$ cat config.mk
export PLATFORM = ihp-sg13g2
export DESIGN_NAME = rr_issue_select_flat
export DESIGN_NICKNAME = d
export VERILOG_FILES = /design/src/rtl/rr_issue_select_if.sv /design/src/rtl/rr_issue_select.sv /design/src/flat_wrapper.sv
export SDC_FILE = /design/constraint.sdc
export NUM_CORES = 1
export LEC_CHECK = 0
export BUFFER_PORTS_ARGS = -buffer_cell sg13g2_buf_2
export CELL_PAD_IN_SITES_DETAIL_PLACEMENT = 1
export CELL_PAD_IN_SITES_GLOBAL_PLACEMENT = 1
export CORE_MARGIN = 25
export CORE_UTILIZATION = 40
export CTS_BUF_LIST = sg13g2_buf_2 sg13g2_buf_4 sg13g2_buf_8
export DETAILED_ROUTE_END_ITERATION = 8
export HOLD_SLACK_MARGIN = 0.08
export PLACE_DENSITY_LB_ADDON = 0.08
export SKIP_CTS_REPAIR_TIMING = 1
export SYNTH_ARGS = -nofsm -noshare
export SYNTH_HDL_FRONTEND = slang
export SYNTH_SLANG_ARGS = --single-unit
$ cat constraint.sdc
create_clock -name clk -period 2.1 [get_ports clk]
set_input_delay 0 -clock clk [delete_from_list [all_inputs] [get_ports clk]]
set_output_delay 0 -clock clk [all_outputs]
set_load 0.02 [all_outputs]
$ cat src/rtl/rr_issue_select_if.sv
// rtl/rr_issue_select_if.sv - request/grant bundle between a reservation-station bank and its issue selector
interface rr_issue_select_if #(
  parameter int NUM_REQ = 8
);
  localparam int IDX_W = $clog2(NUM_REQ);

  logic [NUM_REQ-1:0] req;
  logic               outReady;
  logic               grantValid;
  logic [IDX_W-1:0]   grantIdx;
  logic [NUM_REQ-1:0] grantOneHot;
  logic               issueFire;

  modport master (
    input  req,
    input  outReady,
    output grantValid,
    output grantIdx,
    output grantOneHot,
    output issueFire
  );

  modport slave (
    output req,
    output outReady,
    input  grantValid,
    input  grantIdx,
    input  grantOneHot,
    input  issueFire
  );
endinterface

$ cat src/rtl/rr_issue_select.sv
// rtl/rr_issue_select.sv - registered round-robin issue arbiter for an N-entry reservation-station bank
// grantIdx feeds the bank's N:1 operand mux select; grantOneHot lets the bank free the issued entry.
module rr_issue_select #(
  parameter int NUM_REQ    = 8,
  parameter int GATE_DELAY = 50
) (
  input  logic               clk,
  input  logic               reset,
  rr_issue_select_if.master  bus
);
  localparam int IDX_W = $clog2(NUM_REQ);

  if (NUM_REQ < 2 || (NUM_REQ & (NUM_REQ - 1)) != 0) begin : g_bad_num_req
    $error("rr_issue_select: NUM_REQ must be a power of two and >= 2");
  end
  if (GATE_DELAY < 0) begin : g_bad_gate_delay
    $error("rr_issue_select: GATE_DELAY must be non-negative");
  end

  typedef enum logic {
    EMPTY = 1'b0,
    HELD  = 1'b1
  } state_t;

  state_t             state_q, state_d;
  logic [IDX_W-1:0]   idx_q, idx_d;
  logic [IDX_W-1:0]   ptr_q, ptr_d;
  logic [NUM_REQ-1:0] oh_q, oh_d;

  logic               fire;
  logic               slot_free;
  logic [NUM_REQ-1:0] excl;
  logic [NUM_REQ-1:0] cand;
  logic [IDX_W-1:0]   base;
  logic [IDX_W-1:0]   probe;
  logic [IDX_W-1:0]   win_idx;
  logic               found;

  assign fire            = (state_q == HELD) && bus.outReady;
  assign slot_free       = (state_q == EMPTY) || fire;
  assign bus.issueFire   = fire;
  assign bus.grantValid  = (state_q == HELD);
  assign bus.grantIdx    = idx_q;
  assign bus.grantOneHot = oh_q;

  // The entry leaving this cycle still has req high (the bank drops it a
  // cycle later), so it is masked out and the scan starts just past it.
  always_comb begin
    excl    = fire ? oh_q : '0;
    cand    = bus.req & ~excl;
    base    = fire ? idx_q + 1'b1 : ptr_q;
    probe   = '0;
    win_idx = '0;
    found   = 1'b0;
    for (int i = 0; i < NUM_REQ; i++) begin
      probe = base + IDX_W'(i);
      if (!found && cand[probe]) begin
        found   = 1'b1;
        win_idx = probe;
      end
    end
  end

  always_comb begin
    state_d = state_q;
    idx_d   = idx_q;
    oh_d    = oh_q;
    ptr_d   = ptr_q;
    if (fire) begin
      ptr_d = idx_q + 1'b1;
    end
    // While HELD without fire nothing moves, so the mux select stays bit-stable.
    case (state_q)
      EMPTY, HELD: begin
        if (slot_free) begin
          if (found) begin
            state_d = HELD;
            idx_d   = win_idx;
            oh_d    = NUM_REQ'(1) << win_idx;
          end else begin
            state_d = EMPTY;
            oh_d    = '0;
          end
        end
      end
      default: begin
        state_d = EMPTY;
        oh_d    = '0;
      end
    endcase
  end

  always_ff @(posedge clk) begin
    if (reset) begin
      state_q <= EMPTY;
      idx_q   <= '0;
      oh_q    <= '0;
      ptr_q   <= '0;
    end else begin
      state_q <= state_d;
      idx_q   <= idx_d;
      oh_q    <= oh_d;
      ptr_q   <= ptr_d;
    end
  end
endmodule

$ cat src/flat_wrapper.sv
// flat-port wrapper written by rule: the top's interface ports become plain ports
module rr_issue_select_flat 
#(
  parameter int NUM_REQ    = 8,
  parameter int GATE_DELAY = 50
)
  (clk, reset, bus_req, bus_outReady, bus_grantValid, bus_grantIdx, bus_grantOneHot, bus_issueFire);
  rr_issue_select_if #(.NUM_REQ(NUM_REQ)) bus_i ();
  input  logic clk;
  input  logic reset;
  input wire logic [$bits(bus_i.req)-1:0] bus_req;
  input wire logic [$bits(bus_i.outReady)-1:0] bus_outReady;
  output wire logic [$bits(bus_i.grantValid)-1:0] bus_grantValid;
  output wire logic [$bits(bus_i.grantIdx)-1:0] bus_grantIdx;
  output wire logic [$bits(bus_i.grantOneHot)-1:0] bus_grantOneHot;
  output wire logic [$bits(bus_i.issueFire)-1:0] bus_issueFire;
  assign bus_i.req = bus_req;
  assign bus_i.outReady = bus_outReady;
  assign bus_grantValid = bus_i.grantValid;
  assign bus_grantIdx = bus_i.grantIdx;
  assign bus_grantOneHot = bus_i.grantOneHot;
  assign bus_issueFire = bus_i.issueFire;
  rr_issue_select #(.NUM_REQ(NUM_REQ), .GATE_DELAY(GATE_DELAY)) u_core (.clk(clk), .reset(reset), .bus(bus_i));
endmodule
$ cat ihp-sg13g2_excerpts/config.mk
# Excerpt of ihp-sg13g2/config.mk
# The design's config.mk overrides what is set with ?=.
export DONT_USE_CELLS += \
sg13g2_lgcp_1 \
sg13g2_sighold \
sg13g2_slgcp_1 \
sg13g2_dfrbp_2
export CORE_MARGIN ?= 17.5
export PLACE_DENSITY ?= 0.65
export MIN_ROUTING_LAYER    ?= Metal2
export MAX_ROUTING_LAYER    ?= Metal5
$ cat ihp-sg13g2_excerpts/tech.lef
# Excerpt of ihp-sg13g2/lef/sg13g2_tech.lef
LAYER Metal1
  TYPE ROUTING ;
  DIRECTION HORIZONTAL ;
  PITCH 0.42 ;
  WIDTH 0.16 ;
END Metal1
LAYER Metal2
  TYPE ROUTING ;
  DIRECTION VERTICAL ;
  PITCH 0.48 ;
  WIDTH 0.20 ;
END Metal2
LAYER Metal3
  TYPE ROUTING ;
  DIRECTION HORIZONTAL ;
  PITCH 0.42 ;
  WIDTH 0.20 ;
END Metal3
LAYER Metal4
  TYPE ROUTING ;
  DIRECTION VERTICAL ;
  PITCH 0.48 ;
  WIDTH 0.20 ;
END Metal4
LAYER Metal5
  TYPE ROUTING ;
  DIRECTION HORIZONTAL ;
  PITCH 0.42 ;
  WIDTH 0.20 ;
END Metal5
# Excerpt of ihp-sg13g2/lef/sg13g2_stdcell.lef
SITE CoreSite
  CLASS CORE ;
  SIZE 0.48 BY 3.78 ;
END CoreSite
$ cat ihp-sg13g2_excerpts/setRC.tcl
# Excerpt of ihp-sg13g2/setRC.tcl
# kohm/um and pF/um, for estimates until the routed wires are extracted.
set_layer_rc -layer Metal2 -resistance 2.53519E-03 -capacitance 1.69121E-04
set_layer_rc -layer Metal3 -resistance 1.54329E-03 -capacitance 1.82832E-04
set_layer_rc -layer Metal4 -resistance 6.31424E-04 -capacitance 1.66454E-04
set_layer_rc -layer Metal5 -resistance 6.84051E-04 -capacitance 8.57431E-05
set_wire_rc -signal -resistance 2.07259E-03 -capacitance 1.73072E-04
set_wire_rc -clock -resistance 2.48603E-03 -capacitance 1.44812E-04
$ cat ihp-sg13g2_excerpts/cells.lib
/* Parts of the Liberty data used for synthesis and timing (excerpt, values as in the source). It
   holds, for a selection of cell families, the type with the most instances after synthesis of the
   first run. Some cells of the worst setup path after layout of the first run are included. Some of
   that path's arcs have their delay table, with only the index points near the path's slews and
   loads. The other tables are samples, cut to their first index points. Everything else is left
   out. */
/* ihp-sg13g2/lib/sg13g2_stdcell_typ_1p20V_25C.lib */
library (sg13g2_stdcell_typ_1p20V_25C) {
  delay_model : table_lookup;
  capacitive_load_unit (1,pf);
  leakage_power_unit : "1pW";
  time_unit : "1ns";
  voltage_unit : "1V";
  nom_temperature : 25;
  nom_voltage : 1.2;
  operating_conditions (sg13g2_stdcell_typ_1p20V_25C) {
    process : 1;
    temperature : 25;
    voltage : 1.2;
  }
  power_lut_template (POWER_7x7ds1) {
    variable_1 : input_transition_time;
    variable_2 : total_output_net_capacitance;
  }
  lu_table_template (TIMING_DELAY_7x7ds1) {
    variable_1 : input_net_transition;
    variable_2 : total_output_net_capacitance;
  }
  cell (sg13g2_a21oi_1) {
    area : 9.072;
    cell_leakage_power : 114.477;
    pin (Y) {
      direction : "output";
      function : "!((A1*A2)+B1)";
      internal_power () {
        related_pin : "B1";
        rise_power (POWER_7x7ds1) {
          index_1 ("0.0186, 0.0966");
          index_2 ("0.001, 0.0234, 0.039");
          values ( \
            "0.00220478, 0.00264468, 0.0026041", \
            "0.00214634, 0.00240001, 0.00244723" \
          );
        }
      }
    }
    pin (A1) {
      direction : "input";
      capacitance : 0.00301392;
    }
    pin (A2) {
      direction : "input";
      capacitance : 0.00304949;
    }
    pin (B1) {
      direction : "input";
      capacitance : 0.00287829;
    }
  }
  cell (sg13g2_buf_2) {
    area : 9.072;
    pin (X) {
      direction : "output";
      function : "A";
      timing () {
        related_pin : "A";
        timing_sense : positive_unate;
        timing_type : combinational;
        cell_fall (TIMING_DELAY_7x7ds1) {
          index_1 ("0.0186, 0.0966");
          index_2 ("0.001, 0.0468, 0.078");
          values ( \
            "0.0610477, 0.122568, 0.157706", \
            "0.0973287, 0.160149, 0.195372" \
          );
        }
      }
    }
    pin (A) {
      direction : "input";
      capacitance : 0.00261926;
    }
  }
  cell (sg13g2_dfrbpq_2) {
    area : 50.8032;
    pin (Q) {
      direction : "output";
      function : "IQ";
      timing () {
        related_pin : "CLK";
        timing_sense : non_unate;
        timing_type : rising_edge;
        cell_rise (TIMING_DELAY_7x7ds1) {
          index_1 ("0.0186, 0.0966, 0.174");
          index_2 ("0.001, 0.0468");
          values ( \
            "0.167479, 0.239245", \
            "0.205028, 0.276785", \
            "0.230715, 0.302456" \
          );
        }
      }
    }
    pin (CLK) {
      direction : "input";
      capacitance : 0.00277906;
    }
    pin (D) {
      direction : "input";
      capacitance : 0.00142328;
    }
    pin (RESET_B) {
      direction : "input";
      capacitance : 0.00513072;
    }
    ff (IQ,IQN) {
      clear : "RESET_B'";
      clocked_on : "CLK";
      next_state : "D";
    }
  }
  cell (sg13g2_nand2_1) {
    area : 7.2576;
    cell_leakage_power : 81.2456;
    pin (Y) {
      direction : "output";
      function : "!(A*B)";
      internal_power () {
        related_pin : "B";
        rise_power (POWER_7x7ds1) {
          index_1 ("0.0186, 0.0966, 0.174");
          index_2 ("0.001, 0.0234, 0.039");
          values ( \
            "0.00191815, 0.00206323, 0.00203896", \
            "0.00176814, 0.00192937, 0.00193448", \
            "0.00188254, 0.00186873, 0.00190522" \
          );
        }
      }
    }
    pin (A) {
      direction : "input";
      capacitance : 0.00288593;
    }
    pin (B) {
      direction : "input";
      capacitance : 0.00297812;
    }
  }
  cell (sg13g2_nand4_1) {
    area : 10.8864;
    pin (Y) {
      direction : "output";
      function : "!(A*B*C*D)";
      timing () {
        related_pin : "B";
        timing_sense : negative_unate;
        timing_type : combinational;
        cell_fall (TIMING_DELAY_7x7ds1) {
          index_1 ("0.0186, 0.0966, 0.174, 0.3294");
          index_2 ("0.001, 0.0234");
          values ( \
            "0.0712232, 0.249198", \
            "0.0971045, 0.281225", \
            "0.115536, 0.311595", \
            "0.142168, 0.366828" \
          );
        }
      }
    }
    pin (A) {
      direction : "input";
      capacitance : 0.00287103;
    }
    pin (B) {
      direction : "input";
      capacitance : 0.00301034;
    }
    pin (C) {
      direction : "input";
      capacitance : 0.00302907;
    }
    pin (D) {
      direction : "input";
      capacitance : 0.00299934;
    }
  }
  cell (sg13g2_nor2_1) {
    area : 7.2576;
    cell_leakage_power : 82.9235;
    pin (Y) {
      direction : "output";
      function : "!(A+B)";
    }
    pin (A) {
      direction : "input";
      capacitance : 0.00304068;
    }
    pin (B) {
      direction : "input";
      capacitance : 0.00291906;
    }
  }
  cell (sg13g2_nor3_2) {
    area : 16.3296;
    pin (Y) {
      direction : "output";
      function : "!(A+B+C)";
      timing () {
        related_pin : "C";
        timing_sense : negative_unate;
        timing_type : combinational;
        cell_fall (TIMING_DELAY_7x7ds1) {
          index_1 ("0.0186, 0.0966, 0.174");
          index_2 ("0.001, 0.0468");
          values ( \
            "0.0219158, 0.0750388", \
            "0.0433905, 0.121461", \
            "0.0543906, 0.156197" \
          );
        }
      }
    }
    pin (A) {
      direction : "input";
      capacitance : 0.00575969;
    }
    pin (B) {
      direction : "input";
      capacitance : 0.0057518;
    }
    pin (C) {
      direction : "input";
      capacitance : 0.00557185;
    }
  }
  cell (sg13g2_o21ai_1) {
    area : 9.072;
    cell_leakage_power : 126.64;
    pin (Y) {
      direction : "output";
      function : "!((A1+A2)*B1)";
    }
    pin (A1) {
      direction : "input";
      capacitance : 0.00337155;
    }
    pin (A2) {
      direction : "input";
      capacitance : 0.0033406;
    }
    pin (B1) {
      direction : "input";
      capacitance : 0.00320963;
    }
  }
}
Cells and area after synthesis of the first run, for the excerpt's cell types
{ "synth_cells_by_type": {"columns": ["cell", "count", "total_area_um2"], "rows": [
  ["a21oi_1", 28, 254.0],
  ["nand2_1", 27, 196.0],
  ["nor2_1", 21, 152.4],
  ["o21ai_1", 18, 163.3],
  ["nand4_1", 5, 54.4],
  ["buf_2", 1, 9.1],
  ["types not in the excerpt (30)", 160, 2516.3],
  ["total", 260, 3345.5]
]} }

Worst setup path after layout of the first run, arc by arc
With extracted wires. A load is pins plus wire; the timer also models wire resistance, so a delay can differ from the table's value at that load.
{ "layout_path_start": {"kind": "register to register", "launch_clock_arrival_ns": 0.1877} }
{ "layout_arcs": {"columns": ["cell", "pins", "edge_in_out", "wire_delay_in_ns", "input_transition_ns", "fanout", "output_load_pF", "arc_delay_ns", "out_arrival_ns"], "rows": [
  ["dfrbpq_2", "CLK->Q", "rise->rise", 0.0000, 0.0411, 4, 0.0262, 0.2177, 0.4054],
  ["xor2_1", "B->X", "rise->rise", 0.0002, 0.0646, 1, 0.0146, 0.1723, 0.5778],
  ["buf_8", "A->X", "rise->rise", 0.0003, 0.1452, 7, 0.0560, 0.1308, 0.7090],
  ["nor3_2", "C->Y", "rise->fall", 0.0012, 0.0444, 1, 0.0044, 0.0335, 0.7437],
  ["o21ai_1", "A1->Y", "fall->rise", 0.0000, 0.0371, 2, 0.0153, 0.1740, 0.9177],
  ["and2_1", "A->X", "rise->rise", 0.0003, 0.1792, 2, 0.0094, 0.1470, 1.0650],
  ["mux4_1", "A3->X", "rise->rise", 0.0001, 0.0537, 3, 0.0236, 0.2352, 1.3003],
  ["nor2b_2", "B_N->Y", "rise->rise", 0.0006, 0.1106, 6, 0.0284, 0.2022, 1.5030],
  ["nand4_1", "B->Y", "rise->fall", 0.0002, 0.1388, 1, 0.0067, 0.1552, 1.6584],
  ["a22oi_1", "A2->Y", "fall->rise", 0.0001, 0.1171, 3, 0.0111, 0.1579, 1.8164],
  ["nand2b_1", "A_N->Y", "rise->rise", 0.0001, 0.1353, 1, 0.0042, 0.1054, 1.9220],
  ["a22oi_1", "A2->Y", "rise->fall", 0.0000, 0.0355, 2, 0.0062, 0.0775, 1.9996],
  ["buf_2", "A->X", "fall->fall", 0.0000, 0.0709, 4, 0.0171, 0.1072, 2.1068],
  ["nand2b_2", "A_N->Y", "fall->fall", 0.0002, 0.0393, 4, 0.0243, 0.1471, 2.2541],
  ["o21ai_1", "A2->Y", "fall->rise", 0.0005, 0.1047, 1, 0.0028, 0.1034, 2.3580]
]} }
{ "layout_path_end": {"arrival_ns": 2.3580, "required_time_ns": 2.1596, "slack_ns": -0.1984} }

==> flow_summary.toml, run 1 <==
[placed_design]
gp_routability_congestion = 0.485
dp.final_hpwl_mm = 8.05
portBuffers = 23
post-place-ws_ns = -0.237
dp.cells = 376
placed_area_mm2 = 0.00426

[die]
start_util_pct = 42.4
die_w_um = 141
ios = 24
die_height_um = 141
dieArea_mm2 = 0.0200
coreArea_mm2 = 0.00789
taps = 0
num_rows = 23

[outcome]
outcome = "complete, but fails checks"
violations = "negative setup slack"

[worst_hold_path]
worstHoldEndpoint = "u_core.bus.grantOneHot[0]"
hold_start = "bus_outReady"
min_delay_path_depth = 5
hp-class = "in -> reg"

[final_layout]
design_area_mm2 = 0.00467
stdcell_count = 405
multiInputGateArea_mm2 = 0.00245
syn2layout_area_growth_pct = 39.6
diodes = 0
fin_util_pct = 59.2
drive_gt1_share_pct = 22.2
seqCellArea_um2 = 740
fillers = 628
final_nets = 415

[critical_path]
cp-end-kind = "register"
cp_data_required_time_ns = 2.16
cp_max_fo = 7
r2r-start = "u_core.bus.grantIdx[1]"
critPathLaunchType = "register"
r2r_setup_slack_ns = -0.20
critical_path_class = "reg -> reg"
reg2reg_depth = 14
worstReg2RegEnd = "u_core.bus.grantOneHot[2]"
critPathArrivalTime_ns = 2.36

[synth]
yosys_register_bits = 15
synth_area_mm2 = 0.00335
synth_warnings = 1
ys_types = 36
ys_seq_area_share_pct = 22.0
synth_area_leaders = "dfrbpq_1 (22%), a21oi_1 (7.6%), nand2_1 (5.9%), mux2_1 (4.9%), o21ai_1 (4.9%)"
ys_top_cells_by_count = "a21oi_1 (28), nand2_1 (27), nor2_1 (21)"
synth_top_cell_area_share_pct = 22.0
yosys.area.top_type = "dfrbpq_1"
synth_area_per_cell_um2 = 12.9
synth_cells = 260
synthFlopType = "dfrbpq_1"
yosysMostFrequentCell = "a21oi_1"

[timing]
rsz0062_at_grt = "yes"
worstMarginPinSlew_ns = 0.236
fmax_mhz = 435
finalClockSkew_ns = 0.00781
hold_viol = 0
fin_crit_sh_pct = 109
timing.final.ws_setup_ns = -0.198
drv_slew = 0
setup_viol = 11
period_minus_slack_ns = 2.30
drv_fanout = 0
slew_headroom_pct = 90.6

[clock_tree]
clock_latency_ns = 0.19
clk_pin_slew_worst_paths_ns = 0.04
cts_tree = "built"
cts_buffers = 5
cts_root_buf = "buf_4"
clk_path_buf_depth = 2
clock-sinks = 15
htreeDepth = 2

[drt]
vias = 2354
drc = 0
drtIter0Drc = 126
wl_mm = 10.2
via_per_inst = 5.81
wire_per_inst_um = 25.1
ant_nets = 0
firstDrtPassIters = 4

[global_routing]
metal2_usage_pct = 18.1
grt_pass1_vias = 2380
grtUsagemetal4_pct = 0
grt-ovfl-total = 0
use_metal3_pct = 10.1
grt_pass1_wl_mm = 15.4
antenna_found_initial = 0
grt_most_used_layer = "Metal2"
grtUsageTotal_pct = 6.82
grt_start_max_net_pins = 9

[power_and_ir_drop]
ir_worst_vdd_v = 0.00519
power_density_mw_per_mm2 = 439
power_leakage_nw = 177
finalPower_mw = 2.05

[flow_run]
cap_violations = 0
==> area by class of cell <==
cell class | count | share of cell area [%]
multi-input combinational | 223 | 52.5
timing repair buffer | 134 | 25.9
sequential | 15 | 15.9
tie | 15 | 2.33
clock buffer | 7 | 1.94
inverter | 10 | 1.36
clock inverter | 1 | 0.117
==> critical path, stage by stage, from the launching register on <==
cell	delay, ns
dfrbpq_2	0.22
xor2_1	0.17
buf_8	0.13
nor3_2	0.03
o21ai_1	0.17
and2_1	0.15
mux4_1	0.24
nor2b_2	0.20
nand4_1	0.16
a22oi_1	0.16
nand2b_1	0.11
a22oi_1	0.08
buf_2	0.11
nand2b_2	0.15
o21ai_1	0.10
==> per-stage QoR <==
stage	hold WS, ns	setup TNS (ns)
6_report	0.240	-1.93
5_1_grt	0.277	-3.87
4_1_cts	-0.0237	-2.56
3_5_place_dp	0.175	-2.26
3_3_place_gp	0.181	-1.41
2_1_floorplan	0.143	0
==> sequential cells by signal, indices dropped and copies added, names as in the netlist <==
name                    cells
u_core.ptr_q                3
u_core.bus.grantIdx         3
u_core.bus.grantOneHot      8
u_core.bus.grantValid       1
==> worst max path at each step <==
stage / from / end / slack (ns) / depth (start not counted)
3_5_place_dp: u_core.bus.grantIdx[1] / u_core.bus.grantOneHot[3] / -0.24 / 14
5_1_grt: u_core.bus.grantIdx[1] / u_core.bus.grantOneHot[3] / -0.38 / 14
3_3_place_gp: u_core.bus.grantIdx[1] / u_core.bus.grantOneHot[2] / -0.15 / 14
2_1_floorplan: u_core.bus.grantValid / u_core.bus.grantOneHot[7] / 0.02 / 13
6_report: u_core.bus.grantIdx[1] / u_core.bus.grantOneHot[2] / -0.20 / 14
4_1_cts: u_core.bus.grantIdx[1] / u_core.bus.grantOneHot[2] / -0.26 / 14
==> layout by cell type, fill, tap and decap left out, types with 9 or more instances in the layout <==
cell / n
buf_8: 9
buf_2: 39
nor2_1: 18
a21oi_1: 20
o21ai_1: 18
dfrbpq_1: 12
mux2_1: 9
tiehi: 15
nand2_1: 26
nand3_1: 17
buf_1: 85
nand2b_1: 14
a21oi_2: 11
==> cell families after synthesis <==
| kind of cell | count (synthesis) | synth area share (%) |
|---|---|---|
| buf+inv | 21 | 7.00 |
| simple gates | 129 | 34.6 |
| flops | 15 | 22.0 |
| mux | 17 | 11.3 |
| xor+xnor | 9 | 3.90 |
| other cells | 1 | 0.217 |
| compound gates | 68 | 21.0 |
==> layer usage <==
layer | vias to the layer above | wire length (um)
Metal5 | - | 25
Metal4 | 4 | 240
Metal3 | 52 | 4140
Metal2 | 1074 | 5780
Metal1 | 1224 | -
==> power by group <==
group | total (mW) | switching (mW) | internal (mW)
logic | 1.34 | 0.683 | 0.662
clock network | 0.187 | 0.0797 | 0.107
registers | 0.517 | 0.0471 | 0.470
Power figures use the tool's default switching activity.
==> run 2, diff against run 1 <==
Clock period 2.1 ns to 2.7 ns, I/O delays scaled along.
==> run 2 against run 1 <==
- the flow now finishes without violations
- utilization shrank 11 points
- die area is the same
- maximum frequency shrank 5.9%
==> flow_summary.toml, run 2 (synthesis results as in run 1) <==
[outcome]
outcome = "completed"

[drt]
wire_per_inst_um = 27.4
dr_wl_metal4_um = 295
via_per_inst = 6.36
drtIter0Drc = 142
metal3_length_mm = 3.84
metal2_length_mm = 4.64
vias = 2034
ant_nets = 0
highest_layer = "Metal4"
drc = 0
wl_mm = 8.77
firstDrtPassIters = 4

[global_routing]
antenna_found_initial = 0
grt_pass1_vias = 2010
grt_pass1_wl_mm = 13.2
grtUsageTotal_pct = 5.91
grt_start_max_net_pins = 9
grt-ovfl-total = 0

[clock_tree]
clk_path_buf_depth = 2
cts_buffers = 5
clk_pin_slew_worst_paths_ns = 0.04
htreeDepth = 2
clock_latency_ns = 0.18
clock-sinks = 15
cts_root_buf = "buf_4"
cts_tree = "built"

[critical_path]
r2r_setup_slack_ns = 0.26
cp-end-kind = "register"
crit_end = "u_core.bus.grantOneHot[3]"
critical-path-max-stage-delay_ns = 0.28
critPathSlowestCell = "dfrbpq_1"
worstReg2RegEnd = "u_core.bus.grantOneHot[3]"
critPathArrivalTime_ns = 2.49
critPathLaunchType = "register"
cp_max_fo = 8
cp-startpoint = "u_core.bus.grantIdx[0]"
r2r-start = "u_core.bus.grantIdx[0]"
worstSetupPathDepth = 13
critical_path_class = "reg -> reg"
cpLargestDelayFamily = "simple AND/OR/NAND/NOR gates"
cp_data_required_time_ns = 2.74
reg2reg_depth = 13
crit_buf_inv = 1
path_cells = "xor2_1, buf_2, nor3_1, o21ai_1, and2_1, mux4_1, nor2b_2, nand4_1, a22oi_1, nand2b_1, a22oi_1, nand2b_2, o21ai_1"

[timing]
finalClockSkew_ns = 0.00352
worstMarginPinSlew_ns = 0.248
rsz0062_at_grt = "no"
hold_viol = 0
slew_headroom_pct = 90.1
drv_fanout = 0
fin_crit_sh_pct = 90.5
fmax_mhz = 409
drv_slew = 0
fin_setup_tns_ns = 0
setup_viol = 0
period_minus_slack_ns = 2.44

[die]
dieArea_mm2 = 0.0200
taps = 0
die_height_um = 141
num_rows = 23
start_util_pct = 42.4
coreArea_mm2 = 0.00789
ios = 24
die_w_um = 141

[placed_design]
portBuffers = 23
gp_routability_congestion = 0.495
dp.final_hpwl_mm = 7.23
placed_area_mm2 = 0.00363

[final_layout]
syn2layout_area_growth_pct = 13.4
drive_gt1_share_pct = 15.3
final_nets = 332
diodes = 0
mostFrequentLayoutCells = "nand2_1 (27), a21oi_1 (26), buf_2 (26), buf_1 (24), nor2_1 (21)"
design_area_mm2 = 0.00379
final_common_cell = "nand2_1"
fillers = 611
largest_reg_flops = 8

[worst_hold_path]
hp-class = "in -> reg"
hold_start = "bus_outReady"

[power_and_ir_drop]
power_density_mw_per_mm2 = 336
finalPower_mw = 1.28
ir_worst_vdd_v = 0.00217
power_leakage_nw = 239

[flow_run]
cap_violations = 0
## run 2: cell types whose count changed in the layout (fill, tap and decap cells not counted), moves of 2 or more
cell	previous run	this run
a21oi_2	11	5
buf_1	85	24
nor2_1	18	21
dfrbpq_2	3	0
buf_2	39	26
a21oi_1	20	26
dfrbpq_1	12	15
buf_8	9	0
nor2_2	3	0
buf_4	7	5
## run 2: worst min path at each step
| stage | slack, ns | endpoint | depth (start not counted) |
|---|---|---|---|
| 6_report | 0.21 | u_core.bus.grantOneHot[7] | 4 |
| 5_1_grt | 0.23 | u_core.bus.grantOneHot[7] | 4 |
| 4_1_cts | -0.03 | u_core.bus.grantOneHot[4] | 2 |
| 3_5_place_dp | 0.16 | u_core.bus.grantOneHot[4] | 2 |
| 3_3_place_gp | 0.16 | u_core.bus.grantOneHot[4] | 2 |
| 2_1_floorplan | 0.14 | u_core.ptr_q[1] | 2 |
## run 2: cell type report
class	count	area, um^2	area share (%)
multi-input cells	223	2390	62.9
flip-flops and latches	15	735	19.4
clock buffers	5	72.6	1.91
inverters	10	58.1	1.53
tie cells	15	109	2.87
clock inverters	1	5.44	0.143
repair buffers	51	426	11.2
## run 2: report_power, final
group	total (mW)	internal, mW	switching (mW)
sequential	0.405	0.364	0.0410
clock	0.120	0.0688	0.0511
combinational	0.750	0.320	0.430
## run 2: worst register-to-register path, stage by stage, from the launching register on
cell and delay [ns]:
dfrbpq_1 0.28, xor2_1 0.23, buf_2 0.18, nor3_1 0.06, o21ai_1 0.15, and2_1 0.16
mux4_1 0.21, nor2b_2 0.20, nand4_1 0.12, a22oi_1 0.14, nand2b_1 0.10, a22oi_1 0.16
nand2b_2 0.19, o21ai_1 0.13
## run 2: metal layers
metal   vias up  GRT usage [%]
Metal5        -              0
Metal4        0              0
Metal3       45           9.44
Metal2      942           14.8
Metal1     1047              -
## run 2: through the flow
step | utilization (%) | hold slack [ns] | setup WS (ns) | std cells
6_report | 48.1 | 0.211 | 0.257 | 320
4_1_cts | 47.0 | -0.0305 | 0.0906 | 313
2_1_floorplan | - | 0.143 | 0.538 | 274
5_1_grt | 48.1 | 0.227 | 0.0120 | 320
3_3_place_gp | 46.1 | 0.156 | 0.183 | 307
3_5_place_dp | 46.1 | 0.161 | 0.115 | 307
